<file path="config.mk">
export PLATFORM = ihp-sg13g2
export DESIGN_NAME = bus_master_req
export DESIGN_NICKNAME = d
export VERILOG_FILES = /design/src/rtl/bus_master_req.sv
export SDC_FILE = /design/constraint.sdc
export NUM_CORES = 1
export LEC_CHECK = 0
export BUFFER_PORTS_ARGS = -buffer_cell sg13g2_buf_2
export CELL_PAD_IN_SITES_DETAIL_PLACEMENT = 2
export CELL_PAD_IN_SITES_GLOBAL_PLACEMENT = 2
export CORE_AREA = 22 22 91 94
export DETAILED_ROUTE_END_ITERATION = 10
export DIE_AREA = 0 0 113 116
export GPL_TIMING_DRIVEN = 0
export HOLD_SLACK_MARGIN = 0.15
export PLACE_DENSITY = 0.77
export SLEW_MARGIN = 20
export SYNTH_ARGS = -nofsm -noshare
export SYNTH_HDL_FRONTEND = slang
export SYNTH_SLANG_ARGS = --single-unit
export TNS_END_PERCENT = 20
</file>
<file path="constraint.sdc">
create_clock -name clk -period 1.1 [get_ports clk]
set_clock_uncertainty 0.15 [all_clocks]
set_input_delay 0.11 -clock clk [delete_from_list [all_inputs] [get_ports clk]]
set_output_delay 0.11 -clock clk [all_outputs]
set_load 0.005 [all_outputs]
</file>
<file path="src/rtl/bus_master_req.sv">
// Requester-side bus agent: requests the shared bus, waits for grant, drives a framed burst.
// Optional grant-wait timeout enabled by defining BUS_REQ_TIMEOUT_EN.
module bus_master_req #(
  parameter int unsigned DATA_W      = 8,
  parameter int unsigned LEN_W       = 3,
  parameter int unsigned REQ_TIMEOUT = 16
) (
  input  logic              clk,
  input  logic              rst,
  input  logic              cmd_valid,
  output logic              cmd_ready,
  input  logic [LEN_W-1:0]  cmd_len,
  input  logic [DATA_W-1:0] wr_data,
  input  logic              wr_valid,
  output logic              wr_ready,
  output logic              req,
  input  logic              grant,
  output logic [DATA_W-1:0] bus_data,
  output logic              bus_valid,
  output logic              bus_last,
  output logic              done,
  output logic              timeout
);

  typedef enum logic [1:0] {StIdle, StReq, StXfer, StRel} state_e;

  state_e              state_q, state_d;
  logic [LEN_W-1:0]    remaining_q, remaining_d;
  logic [DATA_W-1:0]   bus_data_q, bus_data_d;
  logic                bus_valid_q, bus_valid_d;
  logic                bus_last_q, bus_last_d;
  logic                timed_out_q, timed_out_d;
  logic                beat;
  logic                expired;

  assign beat = (state_q == StXfer) && grant && wr_valid;

`ifdef BUS_REQ_TIMEOUT_EN
  localparam int unsigned CntW = (REQ_TIMEOUT > 1) ? $clog2(REQ_TIMEOUT) : 1;

  logic [CntW-1:0] wait_q, wait_d;

  // Counter holds the number of grant-less REQ cycles already completed.
  always_comb begin
    wait_d = wait_q;
    if (state_q == StIdle) begin
      wait_d = '0;
    end else if (state_q == StReq && !grant) begin
      wait_d = wait_q + 1'b1;
    end
  end

  // Grant in the expiry cycle wins because StReq checks grant first.
  assign expired = (state_q == StReq) && !grant && (wait_q == CntW'(REQ_TIMEOUT - 1));

  always_ff @(posedge clk or posedge rst) begin
    if (rst) begin
      wait_q <= '0;
    end else begin
      wait_q <= wait_d;
    end
  end

  assign timeout = (state_q == StRel) && timed_out_q;
`else
  logic unused_timeout_cfg;
  assign unused_timeout_cfg = ^REQ_TIMEOUT;
  assign expired            = 1'b0;
  assign timeout            = 1'b0;
`endif

  always_comb begin
    state_d     = state_q;
    remaining_d = remaining_q;
    bus_data_d  = bus_data_q;
    bus_valid_d = 1'b0;
    bus_last_d  = 1'b0;
    timed_out_d = timed_out_q;
    unique case (state_q)
      StIdle: begin
        if (cmd_valid) begin
          remaining_d = cmd_len;
          timed_out_d = 1'b0;
          state_d     = StReq;
        end
      end
      StReq: begin
        if (grant) begin
          state_d = StXfer;
        end else if (expired) begin
          timed_out_d = 1'b1;
          state_d     = StRel;
        end
      end
      StXfer: begin
        // Grant loss only pauses the burst; remaining holds until grant returns.
        if (beat) begin
          bus_data_d  = wr_data;
          bus_valid_d = 1'b1;
          if (remaining_q == '0) begin
            bus_last_d = 1'b1;
            state_d    = StRel;
          end else begin
            remaining_d = remaining_q - 1'b1;
          end
        end
      end
      StRel: begin
        timed_out_d = 1'b0;
        state_d     = StIdle;
      end
      default: state_d = StIdle;
    endcase
  end

  always_ff @(posedge clk or posedge rst) begin
    if (rst) begin
      state_q     <= StIdle;
      remaining_q <= '0;
      bus_data_q  <= '0;
      bus_valid_q <= 1'b0;
      bus_last_q  <= 1'b0;
      timed_out_q <= 1'b0;
    end else begin
      state_q     <= state_d;
      remaining_q <= remaining_d;
      bus_data_q  <= bus_data_d;
      bus_valid_q <= bus_valid_d;
      bus_last_q  <= bus_last_d;
      timed_out_q <= timed_out_d;
    end
  end

  assign cmd_ready = (state_q == StIdle);
  assign req       = (state_q == StReq) || (state_q == StXfer);
  assign wr_ready  = (state_q == StXfer) && grant;
  assign done      = (state_q == StRel) && !timed_out_q;
  assign bus_data  = bus_data_q;
  assign bus_valid = bus_valid_q;
  assign bus_last  = bus_last_q;

endmodule
</file>
<file path="ihp-sg13g2_excerpts/config.mk">
# Excerpt of ihp-sg13g2/config.mk
# The design's config.mk overrides what is set with ?=.
export DONT_USE_CELLS += \
sg13g2_lgcp_1 \
sg13g2_sighold \
sg13g2_slgcp_1 \
sg13g2_dfrbp_2
export CORE_MARGIN ?= 17.5
export PLACE_DENSITY ?= 0.65
export MIN_ROUTING_LAYER    ?= Metal2
export MAX_ROUTING_LAYER    ?= Metal5
</file>
<file path="ihp-sg13g2_excerpts/tech.lef">
# Excerpt of ihp-sg13g2/lef/sg13g2_tech.lef
LAYER Metal1
  TYPE ROUTING ;
  DIRECTION HORIZONTAL ;
  PITCH 0.42 ;
  WIDTH 0.16 ;
END Metal1
LAYER Metal2
  TYPE ROUTING ;
  DIRECTION VERTICAL ;
  PITCH 0.48 ;
  WIDTH 0.20 ;
END Metal2
LAYER Metal3
  TYPE ROUTING ;
  DIRECTION HORIZONTAL ;
  PITCH 0.42 ;
  WIDTH 0.20 ;
END Metal3
LAYER Metal4
  TYPE ROUTING ;
  DIRECTION VERTICAL ;
  PITCH 0.48 ;
  WIDTH 0.20 ;
END Metal4
LAYER Metal5
  TYPE ROUTING ;
  DIRECTION HORIZONTAL ;
  PITCH 0.42 ;
  WIDTH 0.20 ;
END Metal5
# Excerpt of ihp-sg13g2/lef/sg13g2_stdcell.lef
SITE CoreSite
  CLASS CORE ;
  SIZE 0.48 BY 3.78 ;
END CoreSite
</file>
<file path="ihp-sg13g2_excerpts/setRC.tcl">
# Excerpt of ihp-sg13g2/setRC.tcl
# kohm/um and pF/um, for estimates until the routed wires are extracted.
set_layer_rc -layer Metal2 -resistance 2.53519E-03 -capacitance 1.69121E-04
set_layer_rc -layer Metal3 -resistance 1.54329E-03 -capacitance 1.82832E-04
set_layer_rc -layer Metal4 -resistance 6.31424E-04 -capacitance 1.66454E-04
set_layer_rc -layer Metal5 -resistance 6.84051E-04 -capacitance 8.57431E-05
set_wire_rc -signal -resistance 2.07259E-03 -capacitance 1.73072E-04
set_wire_rc -clock -resistance 2.48603E-03 -capacitance 1.44812E-04
</file>
<file path="ihp-sg13g2_excerpts/cells.lib">
/* An excerpt, not the whole library; the values are those that the flow read. It holds, for a
   selection of cell families, the type with the most total area after synthesis of the first run.
   Some cells of the worst setup path after synthesis of the first run are included. Delay tables
   are given for some arcs of that path, cut to the rows and columns near its slews and loads. Of an
   arc's conditions, only those that set its delay on the path are kept. The other tables are
   samples, cut to their first index points. Other cells, attributes and tables are omitted. */
/* ihp-sg13g2/lib/sg13g2_stdcell_typ_1p20V_25C.lib */
library (sg13g2_stdcell_typ_1p20V_25C) {
  delay_model : table_lookup;
  capacitive_load_unit (1,pf);
  leakage_power_unit : "1pW";
  time_unit : "1ns";
  voltage_unit : "1V";
  nom_temperature : 25;
  nom_voltage : 1.2;
  operating_conditions (sg13g2_stdcell_typ_1p20V_25C) {
    process : 1;
    temperature : 25;
    voltage : 1.2;
  }
  lu_table_template (TIMING_DELAY_7x7ds1) {
    variable_1 : input_net_transition;
    variable_2 : total_output_net_capacitance;
  }
  power_lut_template (passive_POWER_7x1ds1) {
    variable_1 : input_transition_time;
  }
  cell (sg13g2_a22oi_1) {
    area : 10.8486;
    cell_leakage_power : 138.865;
    pin (Y) {
      direction : "output";
      function : "!((A1*A2)+(B1*B2))";
    }
    pin (A1) {
      direction : "input";
      capacitance : 0.00310361;
    }
    pin (A2) {
      direction : "input";
      capacitance : 0.00309569;
    }
    pin (B1) {
      direction : "input";
      capacitance : 0.00303787;
    }
    pin (B2) {
      direction : "input";
      capacitance : 0.00301539;
    }
  }
  cell (sg13g2_and2_1) {
    area : 9.072;
    cell_leakage_power : 137.61;
    pin (X) {
      direction : "output";
      function : "(A*B)";
    }
    pin (A) {
      direction : "input";
      capacitance : 0.00254256;
    }
    pin (B) {
      direction : "input";
      capacitance : 0.00253612;
    }
  }
  cell (sg13g2_and2_2) {
    area : 10.8864;
    pin (X) {
      direction : "output";
      function : "(A*B)";
      timing () {
        related_pin : "A";
        timing_sense : positive_unate;
        timing_type : combinational;
        cell_rise (TIMING_DELAY_7x7ds1) {
          index_1 ("0.0186, 0.0966");
          index_2 ("0.001, 0.0468, 0.078");
          values ( \
            "0.0820807, 0.159907, 0.203916", \
            "0.118442, 0.19711, 0.241118" \
          );
        }
      }
    }
    pin (A) {
      direction : "input";
      capacitance : 0.00253864;
    }
    pin (B) {
      direction : "input";
      capacitance : 0.00255322;
    }
  }
  cell (sg13g2_buf_8) {
    area : 23.5872;
    pin (X) {
      direction : "output";
      function : "A";
      timing () {
        related_pin : "A";
        timing_sense : positive_unate;
        timing_type : combinational;
        cell_rise (TIMING_DELAY_7x7ds1) {
          index_1 ("0.0186, 0.0966");
          index_2 ("0.001, 0.1872");
          values ( \
            "0.0558704, 0.128711", \
            "0.0936785, 0.167695" \
          );
        }
      }
    }
    pin (A) {
      direction : "input";
      capacitance : 0.00856578;
    }
  }
  cell (sg13g2_dfrbpq_1) {
    area : 48.9888;
    cell_leakage_power : 510.516;
    pin (Q) {
      direction : "output";
      function : "IQ";
      timing () {
        related_pin : "CLK";
        timing_sense : non_unate;
        timing_type : rising_edge;
        cell_rise (TIMING_DELAY_7x7ds1) {
          index_1 ("0.0186, 0.0966");
          index_2 ("0.001, 0.0234, 0.039");
          values ( \
            "0.156312, 0.221556, 0.264872", \
            "0.193883, 0.259702, 0.303134" \
          );
        }
      }
    }
    pin (CLK) {
      direction : "input";
      capacitance : 0.00276968;
      internal_power () {
        rise_power (passive_POWER_7x1ds1) {
          index_1 ("0.0186, 0.0966, 0.174");
          values ( \
            "0.0110468, 0.0106605, 0.0106869" \
          );
        }
      }
    }
    pin (D) {
      direction : "input";
      capacitance : 0.00141962;
    }
    pin (RESET_B) {
      direction : "input";
      capacitance : 0.00508666;
    }
    ff (IQ,IQN) {
      clear : "RESET_B'";
      clocked_on : "CLK";
      next_state : "D";
    }
  }
  cell (sg13g2_mux2_1) {
    area : 18.144;
    cell_leakage_power : 246.339;
    pin (X) {
      direction : "output";
      function : "(!S*A0)+(S*A1)";
      timing () {
        related_pin : "S";
        timing_sense : negative_unate;
        timing_type : combinational;
        when : "(A0 * !A1)";
        cell_fall (TIMING_DELAY_7x7ds1) {
          index_1 ("0.0186, 0.0966");
          index_2 ("0.001, 0.0234");
          values ( \
            "0.138607, 0.204684", \
            "0.171992, 0.237997" \
          );
        }
      }
    }
    pin (A0) {
      direction : "input";
      capacitance : 0.00278055;
    }
    pin (A1) {
      direction : "input";
      capacitance : 0.00288461;
    }
    pin (S) {
      direction : "input";
      capacitance : 0.00505031;
    }
  }
  cell (sg13g2_nor2b_2) {
    area : 12.7008;
    pin (Y) {
      direction : "output";
      function : "!(A+!B_N)";
      timing () {
        related_pin : "B_N";
        timing_sense : positive_unate;
        timing_type : combinational;
        cell_rise (TIMING_DELAY_7x7ds1) {
          index_1 ("0.0966, 0.174");
          index_2 ("0.001, 0.0468, 0.078");
          values ( \
            "0.116584, 0.252127, 0.34221", \
            "0.14183, 0.278166, 0.368214" \
          );
        }
      }
    }
    pin (A) {
      direction : "input";
      capacitance : 0.00567165;
    }
    pin (B_N) {
      direction : "input";
      capacitance : 0.00268047;
    }
  }
  cell (sg13g2_o21ai_1) {
    area : 9.072;
    cell_leakage_power : 126.64;
    pin (Y) {
      direction : "output";
      function : "!((A1+A2)*B1)";
    }
    pin (A1) {
      direction : "input";
      capacitance : 0.00337155;
    }
    pin (A2) {
      direction : "input";
      capacitance : 0.0033406;
    }
    pin (B1) {
      direction : "input";
      capacitance : 0.00320963;
    }
  }
}
</file>
After elaboration in Yosys (flattened, before gate mapping)
Cells that the tools add are included.
{"block": "totals", "regBits": 16, "latchBits": 0, "mem_bits_rw": 0, "mem_bits_ro": 0, "input_bits": 16, "out_inout_bits": 15, "word_cells": 44, "mem_count": 0}
{"block": "op_classes", "add_sub_neg": 1, "mul": 0, "div_mod_pow": 0, "order_cmp": 0, "n_eq_ne": 8, "shift": 0, "n_mux": 16, "bitwise_logic": 0, "reduce_logical": 13}
{"cell": "3-bit 2-to-1 mux", "n": 3}
{"cell": "2-bit 2-to-1 mux", "n": 4}
{"cell": "2-bit != test, second input constant", "n": 4}
{"cell": "2-bit one-hot mux with 4 select lines", "n": 1}
{"cell": "4-bit AND reduction", "n": 2}
{"cell": "1-bit 2-to-1 mux", "n": 6}
{"cell": "3-bit one-hot mux with 2 select lines", "n": 1}
{"cell": "2-bit equality test, second input constant", "n": 2}
{"cell": "2-bit AND reduction", "n": 2}
{"cell": "2-bit nonzero test", "n": 2}
{"cell": "1-bit logical AND", "n": 3}
{"cell": "3-bit logical NOT", "n": 1}
{"cell": "3-bit by 1-bit subtractor with 3-bit output, second input constant", "n": 1}
{"cell": "2-bit by 1-bit equality test with 1-bit output, second input constant", "n": 1}
{"cell": "2-bit logical NOT", "n": 1}
{"cell": "2-bit by 1-bit != test with 1-bit output, second input constant", "n": 1}
{"cell": "1-bit one-hot mux with 2 select lines", "n": 1}
{"cell": "1-bit logical NOT", "n": 1}
{"cell": "1-bit logical OR", "n": 1}

Logic depth before layout (Yosys ltp)
Gate-level depths: netlist of the first run.
{"block": "logic_depth", "word_depth": 5, "ltp_mapped": 4, "mapped_depth_nobuf": 4}

Worst setup path after synthesis of the first run
OpenSTA, ideal clock, no wires.
{"block": "synth_timing", "kind": "reg2reg", "from": "register state_q[1]", "to": "register bus_data_q[0], in the netlist bus_data[0]", "setup_ns": 0.122, "t_arrival_ns": 0.752, "t_required_ns": 0.828, "path_slack_ns": 0.077, "path_stages_with_launch": 5, "path_buffers": 1, "synth_period_minus_slack_ns": 1.023, "cell_sequence": "dfrbpq_1 nor2b_2 and2_2 buf_8 mux2_1"}
{"block": "synth_via", "elab_chain_cells": 4}
{"element": "start, declared", "line_no": "27", "text": "state_e state_q, state_d;"}
{"element": "start signal, assigned", "line_no": "118", "text": "state_q <= StIdle;"}
{"element": "start signal, assigned", "line_no": "125", "text": "state_q <= state_d;"}
{"element": "2-bit equality test *", "line_no": "36, 79"}
{"element": "1-bit logical AND (2 in a row)", "line_no": "36", "text": "assign beat = (state_q == StXfer) && grant && wr_valid;"}
{"element": "2-bit AND reduction (no line) *"}
{"element": "end signal, assigned", "line_no": "127", "text": "bus_data_q <= bus_data_d;"}
{"element": "end, declared", "line_no": "29", "text": "logic [DATA_W-1:0] bus_data_q, bus_data_d;"}
Every way passes the cells marked *; elsewhere a longest branch is shown, timed or not.
A chain may end at the register's enable or synchronous reset.

Worst setup path in the final report of the first run
{"block": "layout_timing", "from": "register state_q[1]", "to": "register bus_data_q[2], in the netlist bus_data[2]"}
The elaborated chain is that of the path after synthesis.

Use of the excerpt's cells after synthesis of the first run
{"lib_cell": "dfrbpq_1", "n": 15, "total_area_um2": 734.8}
{"lib_cell": "mux2_1", "n": 9, "total_area_um2": 163.3}
{"lib_cell": "o21ai_1", "n": 6, "total_area_um2": 54.4}
{"lib_cell": "and2_1", "n": 5, "total_area_um2": 45.4}
{"lib_cell": "a22oi_1", "n": 3, "total_area_um2": 32.5}
{"lib_cell": "buf_8", "n": 1, "total_area_um2": 23.6}
{"lib_cell": "nor2b_2", "n": 1, "total_area_um2": 12.7}
{"lib_cell": "and2_2", "n": 1, "total_area_um2": 10.9}
{"lib_cell": "types not in the excerpt (13)", "n": 21, "total_area_um2": 186.9}
{"lib_cell": "all cells", "n": 62, "total_area_um2": 1264.5}

Slew, load and delay along the worst setup path after synthesis of the first run
OpenSTA, ideal clock, no wires.
{"block": "synth_path_start", "kind": "reg2reg", "launch_clk_at_ns": 0.0000}
{"lib_cell": "dfrbpq_1", "arc": "CLK->Q", "edge_in_out": "rise->rise", "input_slew_ns": 0.0000, "fanout": 9, "load_cap_pF": 0.0299, "cell_delay_ns": 0.2304}
{"lib_cell": "nor2b_2", "arc": "B_N->Y", "edge_in_out": "rise->rise", "input_slew_ns": 0.1291, "fanout": 4, "load_cap_pF": 0.0118, "cell_delay_ns": 0.1593}
{"lib_cell": "and2_2", "arc": "A->X", "edge_in_out": "rise->rise", "input_slew_ns": 0.0791, "fanout": 2, "load_cap_pF": 0.0119, "cell_delay_ns": 0.1289}
{"lib_cell": "buf_8", "arc": "A->X", "edge_in_out": "rise->rise", "input_slew_ns": 0.0443, "fanout": 10, "load_cap_pF": 0.0447, "cell_delay_ns": 0.0856}
{"lib_cell": "mux2_1", "arc": "S->X", "edge_in_out": "rise->fall", "input_slew_ns": 0.0365, "fanout": 1, "load_cap_pF": 0.0014, "cell_delay_ns": 0.1476}
{"block": "synth_path_end", "t_arrival_ns": 0.7518, "t_required_ns": 0.8283, "path_slack_ns": 0.0765}

==> qor.txt, run 1 <==
status: completed
nets: 139
mux share of post-synthesis cell area: 0.1291
endpoints failing setup: 0
hold slack final: 142.7 ps
input/output buffers: 29
HPWL Detailed: 2376 µm
die area: 13110 µm²
Clock Latency Late Sink: 180 ps
crit path kind: flop to flop
sequential-to-total area share from yosys stat: 0.5811
Wirelength per Cell: 26.13 µm
Slew HR: 0.9118
Pleak: 0.1837 µW
ant diodes: 0
Peak VDD IR: 0.002377 V
Synthesis Warnings: 1
Max Slew Vio Count: 0
Post-Synthesis Cells: 62
total clock buffers created by CTS: 5
Mapped Area: 1265 µm²
Setup crit end kind: flop
startpoint types: flop
commonest cells in the netlist: dfrbpq_1, mux2_1, o21ai_1
critical path's most frequent cell: buf_8
Congestion Overflow GR: 0
Metal3 Routed Length: 1497 µm
Mapped Nets: 78
fin crit share: 0.9817
GR Util All Layers: 0.03521
H-tree levels: 2
post-synth cell types: 21
CTS tree: built
DRT iter0 DRCs: 23
area grow syn2layout: 53.37%
wire length on Metal2: 1686 µm
vias in the first global route: 710
Yosys top cell by area: dfrbpq_1
Pre-antenna DRT Iters: 2
synthesized area per cell: 20.40 µm²
RePlAce Congestion: 0.5119
FP Rows: 18
residual DRC count: 0
first-pass GRT wire length: 4960 µm
CP Buf/Inv Count: 3
RSZ-0062 raised after global routing: true
post-route ant nets: 0
Core Region: 4670 µm²
Final Util: 0.4153
minimum clock period: 1080 ps
routed vias: 626
Total Routed Length: 3188 µm
measured slew at the worst slew-check pin: 221.2 ps
Clock Tree Root: buf_2
largest fanout on the critical path: 8
initial antenna violation count: 0
WL Metal4: 3 µm
largest net degree at the start of global routing: 9
max incr delay on CP: 200 ps
crit-path leading delay family: buffers and inverters
width of the die: 113 µm
count leader, synth: dfrbpq_1
PwrDens: 1098 nW/µm²
final hold viol count: 0
Tapcells: 0
worst path required time: 1020 ps
Max Fclk: 926.0 MHz
max-fanout violation count: 0
XOR/XNOR Fraction of Synth Area: 0.02296
slowest CP cell: dfrbpq_2
count of hold-fix buffers inserted at cts: 13
Vias/cell: 5.131
Starting Density: 0.2708
TritonCTS Sinks: 15
Max Root-Sink Buffers: 2
max-cap viol count: 0
Clock transition at path regs: 50 ps
top cells by area, synth: dfrbpq_1, mux2_1, o21ai_1
I/O pins: 31
CP Data Arrival Time: 1000 ps
Simple-Gate Fraction of Synth Area: 0.1377
layout cell share with drive strength beyond 1: 0.3607
Most used DFF post-synth: dfrbpq_1
top-area cell type share of the netlist area: 0.5811
largest family of logic cells by synthesized area: simple AND/OR/NAND/NOR gates
FF+latch count, synth: 15
die span in y: 116 µm
Compound-Gate Fraction of Synth Area: 0.08600
worst-path cell chain: buf_8 > nor2b_2 > and2_2 > buf_8 > buf_16 > mux2_1
Tightest Hold Check Type: primary input to flop
[state kept, by name (all words and copies together), names as in the netlist]
name         count
bus_last         1
remaining_q      3
bus_data         8
state_q          2
bus_valid        1
[per-layer routing]
metal	vias to the layer above	part of all wire	track usage
Metal1	339	-	-
Metal2	285	0.53	0.08793
Metal3	2	0.47	0.05618
Metal4	0	0.00094	0
Metal5	-	0	0
[what timing repair did]
| action | in CTS | in global routing |
|---|---|---|
| endpoints found under the setup margin | 12 | 11 |
| hold endpoints to repair | 14 | 1 |
| setup buffers | 3 | 5 |
| gates resized for setup | 9 | 1 |
| pin swaps | 0 | 5 |
[cells in the final DEF, fill, tap and decap left out, types with 3 or more instances in the layout]
cell type	instances
dfrbpq_1	13
nor2_1	3
inv_1	4
nand2b_1	3
and2_1	5
dlygate4sd3_1	13
buf_1	9
buf_2	36
o21ai_1	6
mux2_1	9
a22oi_1	3
[area by class of cell]
class,instances,area [µm²]
sequential,15,738.5
clock inverter,1,5.443
buffer,2,30.84
timing repair buffer,54,620.5
tie,1,7.258
clock buffer,5,45.36
multi-input combinational,41,475.4
inverter,3,16.33
fill,309,2731
[power breakdown]
| part | internal, µW | switching, µW |
|---|---|---|
| Sequential | 1070 | 117 |
| Combinational | 446 | 291 |
| Clock | 92.3 | 118 |
| Total | 1600 | 526 |
[tightest hold or removal path: cells and delay by family]
kind                   cells  cell delay, ps
buffers and inverters      1              60
AND/OR/NAND/NOR            2             140
AO/OA/AOI/OAI              2             140
[cells by family (layout without fill, tap and decap cells)]
group / after synthesis / in the layout
flops: 15 / 15
xor+xnor: 2 / 2
other cells: 1 / 1
simple gates: 19 / 19
mux: 9 / 9
buf+inv: 5 / 65
compound gates: 11 / 11
[per-stage QoR]
step	worst slack [ps]	TNS [ps]	cells	instance area, µm²	power (µW)
3_3_place_gp	-16.04	-124.5	91	1528	1761
6_report	20.08	0	122	1940	2129
4_1_cts	6.129	0	117	1901	2110
3_5_place_dp	-351.6	-2877	95	1557	1797
5_1_grt	-43.54	-249.1	122	1940	2262
2_1_floorplan	76.52	0	62	1265	1502
[path summary, 6_finish.rpt]
check,startpoint,end,slack [ps],cells past startpoint
worst max-delay path,state_q[1]$_DFFE_PP0P_,bus_data[2]$_DFFE_PP0P_,20,6
worst min-delay path,wr_valid,state_q[0]$_DFFE_PP0P_,140,5
worst max register to register,state_q[1]$_DFFE_PP0P_,bus_data[2]$_DFFE_PP0P_,20,6
worst min register to register,bus_data[1]$_DFFE_PP0P_,bus_data[1]$_DFFE_PP0P_,170,1
max in group asynchronous,rst,bus_data[1]$_DFFE_PP0P_,540,3
min in group asynchronous,rst,bus_data[2]$_DFFE_PP0P_,200,3
No activity file was read; power rests on OpenSTA's default activity.
==> run 2: changes to the inputs <==
PLACE_DENSITY = 0.84   (was 0.77)
==> qor.txt, run 2 (synthesized netlist as in run 1, its figures left out) <==
design area: 1950 µm² (+0.56%)
Starting Density: 0.2708 (unchanged)
PwrDens: 1103 nW/µm² (+0.50%)
HPWL Detailed: 2429 µm (+2.2%)
commonest cells after routing, fill and taps aside: buf_2, dfrbpq_1, dlygate4sd3_1
fin crit share: 0.9801 (-0.001670)
measured slew at the worst slew-check pin: 222.5 ps (+1.209 ps)
Power, Total: 2152 µW (+1.1%)
Max Root-Sink Buffers: 2 (unchanged)
total clock buffers created by CTS: 5 (unchanged)
Metal3 Routed Length: 1527 µm (+2.0%)
final hold viol count: 0 (unchanged)
Reg2Reg Setup Slack: 20 ps (about the same)
Critical Path Stages: 6 (unchanged)
endpoints failing setup: 0 (unchanged)
TritonCTS Sinks: 15 (unchanged)
post-route ant nets: 0 (unchanged)
crit-path leading delay family: flip-flops
minimum clock period: 1078 ps (-1.837 ps)
Tapcells: 0 (unchanged)
Setup crit end kind: flop
wire length on Metal2: 1787 µm (+6.0%)
WL Metal4: 2 µm (-33%)
slowest CP cell: dfrbpq_2
Pleak: 0.1819 µW (-0.94%)
largest fanout on the critical path: 3 (-5)
H-tree levels: 2 (unchanged)
Max Slew Vio Count: 0 (unchanged)
die span in y: 116 µm (unchanged)
die area: 13110 µm² (unchanged)
initial antenna violation count: 0 (unchanged)
width of the die: 113 µm (unchanged)
worst-path cell chain: buf_8 > nor2b_2 > and2_2 > buf_1 > a22oi_1 > mux2_1
startpoint types: flop
routed vias: 619 (-1.1%)
Worst R2R Path Depth: 6 (unchanged)
FP Rows: 18 (unchanged)
vias in the first global route: 699 (-1.5%)
status: completed
Core Region: 4670 µm² (unchanged)
largest net degree at the start of global routing: 9 (unchanged)
Max Fclk: 927.6 MHz (+0.17%)
Placed Cells incl. Taps: 95 (unchanged)
worst path required time: 1020 ps (about the same)
GR Util All Layers: 0.03639 (+0.001179)
CTS tree: built
Peak VDD IR: 0.007526 V (+220%)
max-fanout violation count: 0 (unchanged)
ant diodes: 0 (unchanged)
max-cap viol count: 0 (unchanged)
DRT iter0 DRCs: 12 (-48%)
max reg flops: 8 (unchanged)
Total Routed Length: 3316 µm (+4.0%)
hold depth: 5 (unchanged)
I/O pins: 31 (unchanged)
area grow syn2layout: 54.23%
RSZ-0062 raised after global routing: true
Clock Tree Root: buf_2
input/output buffers: 29 (unchanged)
Vias/cell: 5.074 (-1.1%)
Clock transition at path regs: 50 ps (about the same)
RePlAce Congestion: 0.5167 (+0.94%)
fin cells: 122 (unchanged)
Wirelength per Cell: 27.18 µm (+4.0%)
Congestion Overflow GR: 0 (unchanged)
Clock Latency Late Sink: 180 ps (about the same)
CP Data Arrival Time: 1000 ps (about the same)
CP Buf/Inv Count: 2 (-1)
crit path kind: flop to flop
layout cell share with drive strength beyond 1: 0.3689 (+0.008197)
most common cell after layout, fill and taps aside: buf_2
Tightest Hold Check Type: primary input to flop
Pre-antenna DRT Iters: 4 (+2)
Slew HR: 0.9113 (about the same)
Post-DP Area: 1557 µm² (unchanged)
nets: 139 (unchanged)
uppermost layer routed: Metal4
max incr delay on CP: 190 ps (about the same)
Final Util: 0.4176 (+0.002331)
residual DRC count: 0 (unchanged)
first-pass GRT wire length: 4989 µm (+0.58%)
run 2: changes by cell type in the layout (fill, tap and decap cells not counted):
cell / before / now
buf_4: 0 / 1
nand2b_1: 3 / 2
buf_2: 36 / 35
nand2b_2: 0 / 1
run 2: power by group:
group | switching, µW | total [µW] | internal [µW]
Combinational | 295 | 755 | 460
Sequential | 119 | 1180 | 1060
Clock | 121 | 213 | 92.3
run 2: metrics by stage:
stage | worst slack, ps | hold slack (ps) | TNS [ps]
after floorplan | 76.52 | 66.57 | 0
after global placement | -17.82 | 147.8 | -119.0
after detailed placement | -349.1 | 155.8 | -2895
after CTS | 2.158 | 144.8 | 0
after global routing | -23.95 | 152.1 | -58.87
final | 21.92 | 142.1 | 0
run 2: area by class of cell:
type                    count  area [µm²]
fillers                   309        2720
flip-flops and latches     15       738.5
repair buffers             54       626.0
multi-input cells          41       480.8
clock buffers               5       45.36
plain buffers               2       30.84
inverters                   3       16.33
tie cells                   1       7.258
clock inverters             1       5.443
run 2: repair_timing:
action,CTS,global route
pin swaps,1,4
resized for setup,8,4
setup endpoints to repair,13,10
setup buffers,4,4
hold buffers,13,0
hold endpoints to repair,14,0
run 2: final timing paths:
check,from,endpoint
max,state_q[1]$_DFFE_PP0P_,remaining_q[1]$_DFFE_PP0P_
min,wr_valid,state_q[0]$_DFFE_PP0P_
max reg2reg,state_q[1]$_DFFE_PP0P_,remaining_q[1]$_DFFE_PP0P_
min reg2reg,bus_data[2]$_DFFE_PP0P_,bus_data[2]$_DFFE_PP0P_
max in group asynchronous,rst,remaining_q[2]$_DFFE_PP0P_
min in group asynchronous,rst,bus_data[7]$_DFFE_PP0P_
run 2: worst register-to-register path, stage delays in order (launching register included):
cell and delay, ps:
dfrbpq_2 190, buf_8 70, nor2b_2 80, and2_2 90
buf_1 70, a22oi_1 110, mux2_1 190
run 2: metal layers:
layer | global-route usage | vias up
Metal4 | 0 | 0
Metal2 | 0.09398 | 278
Metal5 | 0 | -
Metal3 | 0.05562 | 2
Metal1 | - | 339
==> run 3: changes to the inputs <==
BUFFER_PORTS_ARGS = -buffer_cell sg13g2_buf_4   (was -buffer_cell sg13g2_buf_2)
CAP_MARGIN = 20   (was not set)
==> qor.txt, run 3 (synthesized netlist as in run 1, its figures left out) <==
Starting Density: 0.2708 (unchanged)
Int Pwr: 1689 µW (+4.5%)
GR Util All Layers: 0.03592 (-0.0004715)
Pleak: 0.1796 µW (-1.3%)
vias in the first global route: 741 (+6.0%)
largest fanout on the critical path: 8 (+5)
Clock Latency Late Sink: 180 ps (about the same)
area grow syn2layout: 64.13%
Clock Tree Root: buf_2
Tightest Hold Check Type: primary input to flop
switch share: 0.2398 (-0.008762)
residual DRC count: 0 (unchanged)
Max Root-Sink Buffers: 2 (unchanged)
Core Region: 4670 µm² (unchanged)
initial antenna violation count: 0 (unchanged)
crit path kind: flop to flop
CP Data Arrival Time: 940 ps (-60 ps)
max-fanout violation count: 0 (unchanged)
layout cell share with drive strength beyond 1: 0.3782 (+0.009299)
RePlAce Congestion: 0.5099 (-1.3%)
total clock buffers created by CTS: 5 (unchanged)
Clock power frac: 0.098 (about the same)
Max Fclk: 977.5 MHz (+5.4%)
HPWL Detailed: 2445 µm (+0.65%)
ant diodes: 0 (unchanged)
worst path required time: 1020 ps (about the same)
# fillers: 295 (-4.5%)
largest net degree at the start of global routing: 9 (unchanged)
CTS tree: built
width of the die: 113 µm (unchanged)
fin crit share: 0.9300 (-0.05009)
first-pass GRT wire length: 4946 µm (-0.86%)
uppermost layer routed: Metal3
RSZ-0062 raised after global routing: false
post-route ant nets: 0 (unchanged)
wire length on Metal2: 1611 µm (-9.8%)
commonest cells after routing, fill and taps aside: buf_4, dfrbpq_1, dlygate4sd3_1
DRT iter0 DRCs: 12 (unchanged)
Slew HR: 0.9070 (-0.004249)
Setup crit end kind: flop
Pre-antenna DRT Iters: 3 (-1)
endpoints failing setup: 0 (unchanged)
fin cells: 119 (-2.5%)
max reg flops: 8 (unchanged)
NetSw: 533.0 µW (-0.36%)
most common cell after layout, fill and taps aside: buf_4
PwrDens: 1071 nW/µm² (-2.9%)
Wirelength per Cell: 26.78 µm (-1.5%)
combinational power share: 0.369 (+0.018)
Clock transition at path regs: 50 ps (about the same)
sequential power share: 0.533 (-0.017)
final hold viol count: 0 (unchanged)
FP Rows: 18 (unchanged)
minimum clock period: 1023 ps (-55.10 ps)
TritonCTS Sinks: 15 (unchanged)
nets: 136 (-2.2%)
Placed Cells incl. Taps: 95 (unchanged)
die span in y: 116 µm (unchanged)
routed vias: 617 (-0.32%)
WL Metal4: 0 µm (-100%)
measured slew at the worst slew-check pin: 233.1 ps (+10.65 ps)
Total Routed Length: 3187 µm (-3.9%)
startpoint types: flop
H-tree levels: 2 (unchanged)
Final Util: 0.4444 (+0.02681)
max-cap viol count: 0 (unchanged)
Vias/cell: 5.185 (+2.2%)
Congestion Overflow GR: 0 (unchanged)
input/output buffers: 29 (unchanged)
status: completed
Tapcells: 0 (unchanged)
Metal3 Routed Length: 1576 µm (+3.2%)
I/O pins: 31 (unchanged)
die area: 13110 µm² (unchanged)
Peak VDD IR: 0.004094 V (-46%)
Max Slew Vio Count: 0 (unchanged)
## run 3: cell count changes in the layout (fill, tap and decap cells not counted)
cell	delta
buf_1	-3
buf_2	-27
buf_4	+27
## run 3: final cells by class
type,instances,area (µm²),share of cell area
multi-input cells,41,480.8,0.2316
plain buffers,2,30.84,0.01486
tie cells,1,7.258,0.003497
clock buffers,5,45.36,0.02185
flip-flops and latches,15,738.5,0.3558
repair buffers,51,751.2,0.3619
inverters,3,16.33,0.007867
clock inverters,1,5.443,0.002622
## run 3: power groups by stage
stage	Clock [µW]	Combinational, µW	Sequential, µW
floorplan	0	329	1170
global placement	0	681	1190
detailed placement	0	723	1190
CTS	221	842	1180
global route	243	904	1210
finish	219	819	1180
## run 3: stage by stage
stage	cell area [µm²]	total power [µW]	worst slack, ps	hold slack [ps]	TNS, ps
floorplan	1265	1502	76.52	66.57	0
global placement	1686	1873	-15.44	146.1	-106.8
detailed placement	1715	1913	-361.4	148.0	-2989
CTS	2059	2246	15.76	-43.82	0
global route	2076	2354	11.20	154.6	0
finish	2076	2223	77.02	141.1	0
## run 3: path summary, 6_finish.rpt
| path | from | to | slack [ps] | cells after the start |
|---|---|---|---|---|
| worst min-delay path | wr_valid | bus_valid$_DFF_PP0_ | 140 | 4 |
| min in group asynchronous | rst | bus_data[3]$_DFFE_PP0P_ | 210 | 3 |
| max in group asynchronous | rst | bus_data[7]$_DFFE_PP0P_ | 530 | 3 |
| worst min register to register | bus_data[1]$_DFFE_PP0P_ | bus_data[1]$_DFFE_PP0P_ | 180 | 1 |
| worst max-delay path | state_q[1]$_DFFE_PP0P_ | bus_data[4]$_DFFE_PP0P_ | 80 | 5 |
| worst max register to register | state_q[1]$_DFFE_PP0P_ | bus_data[4]$_DFFE_PP0P_ | 80 | 5 |
## run 3: what timing repair did
item / CTS / global route
hold buffers: 12 / 1
setup endpoints to repair: 13 / 12
endpoints found under the hold margin: 14 / 2
setup buffers: 5 / 1
resized for setup: 9 / 3
pin swaps: 1 / 2
## run 3: metal layers
layer / global-route usage / up-vias
Metal5: 0 / -
Metal4: 0 / 0
Metal3: 0.06149 / 0
Metal2: 0.08437 / 284
Metal1: - / 333
## run 3: critical path, stage by stage (launching register included)
cell and delay, ps:
dfrbpq_2 200, nor2b_2 120, and2_2 130, buf_8 80
buf_16 70, mux2_1 160
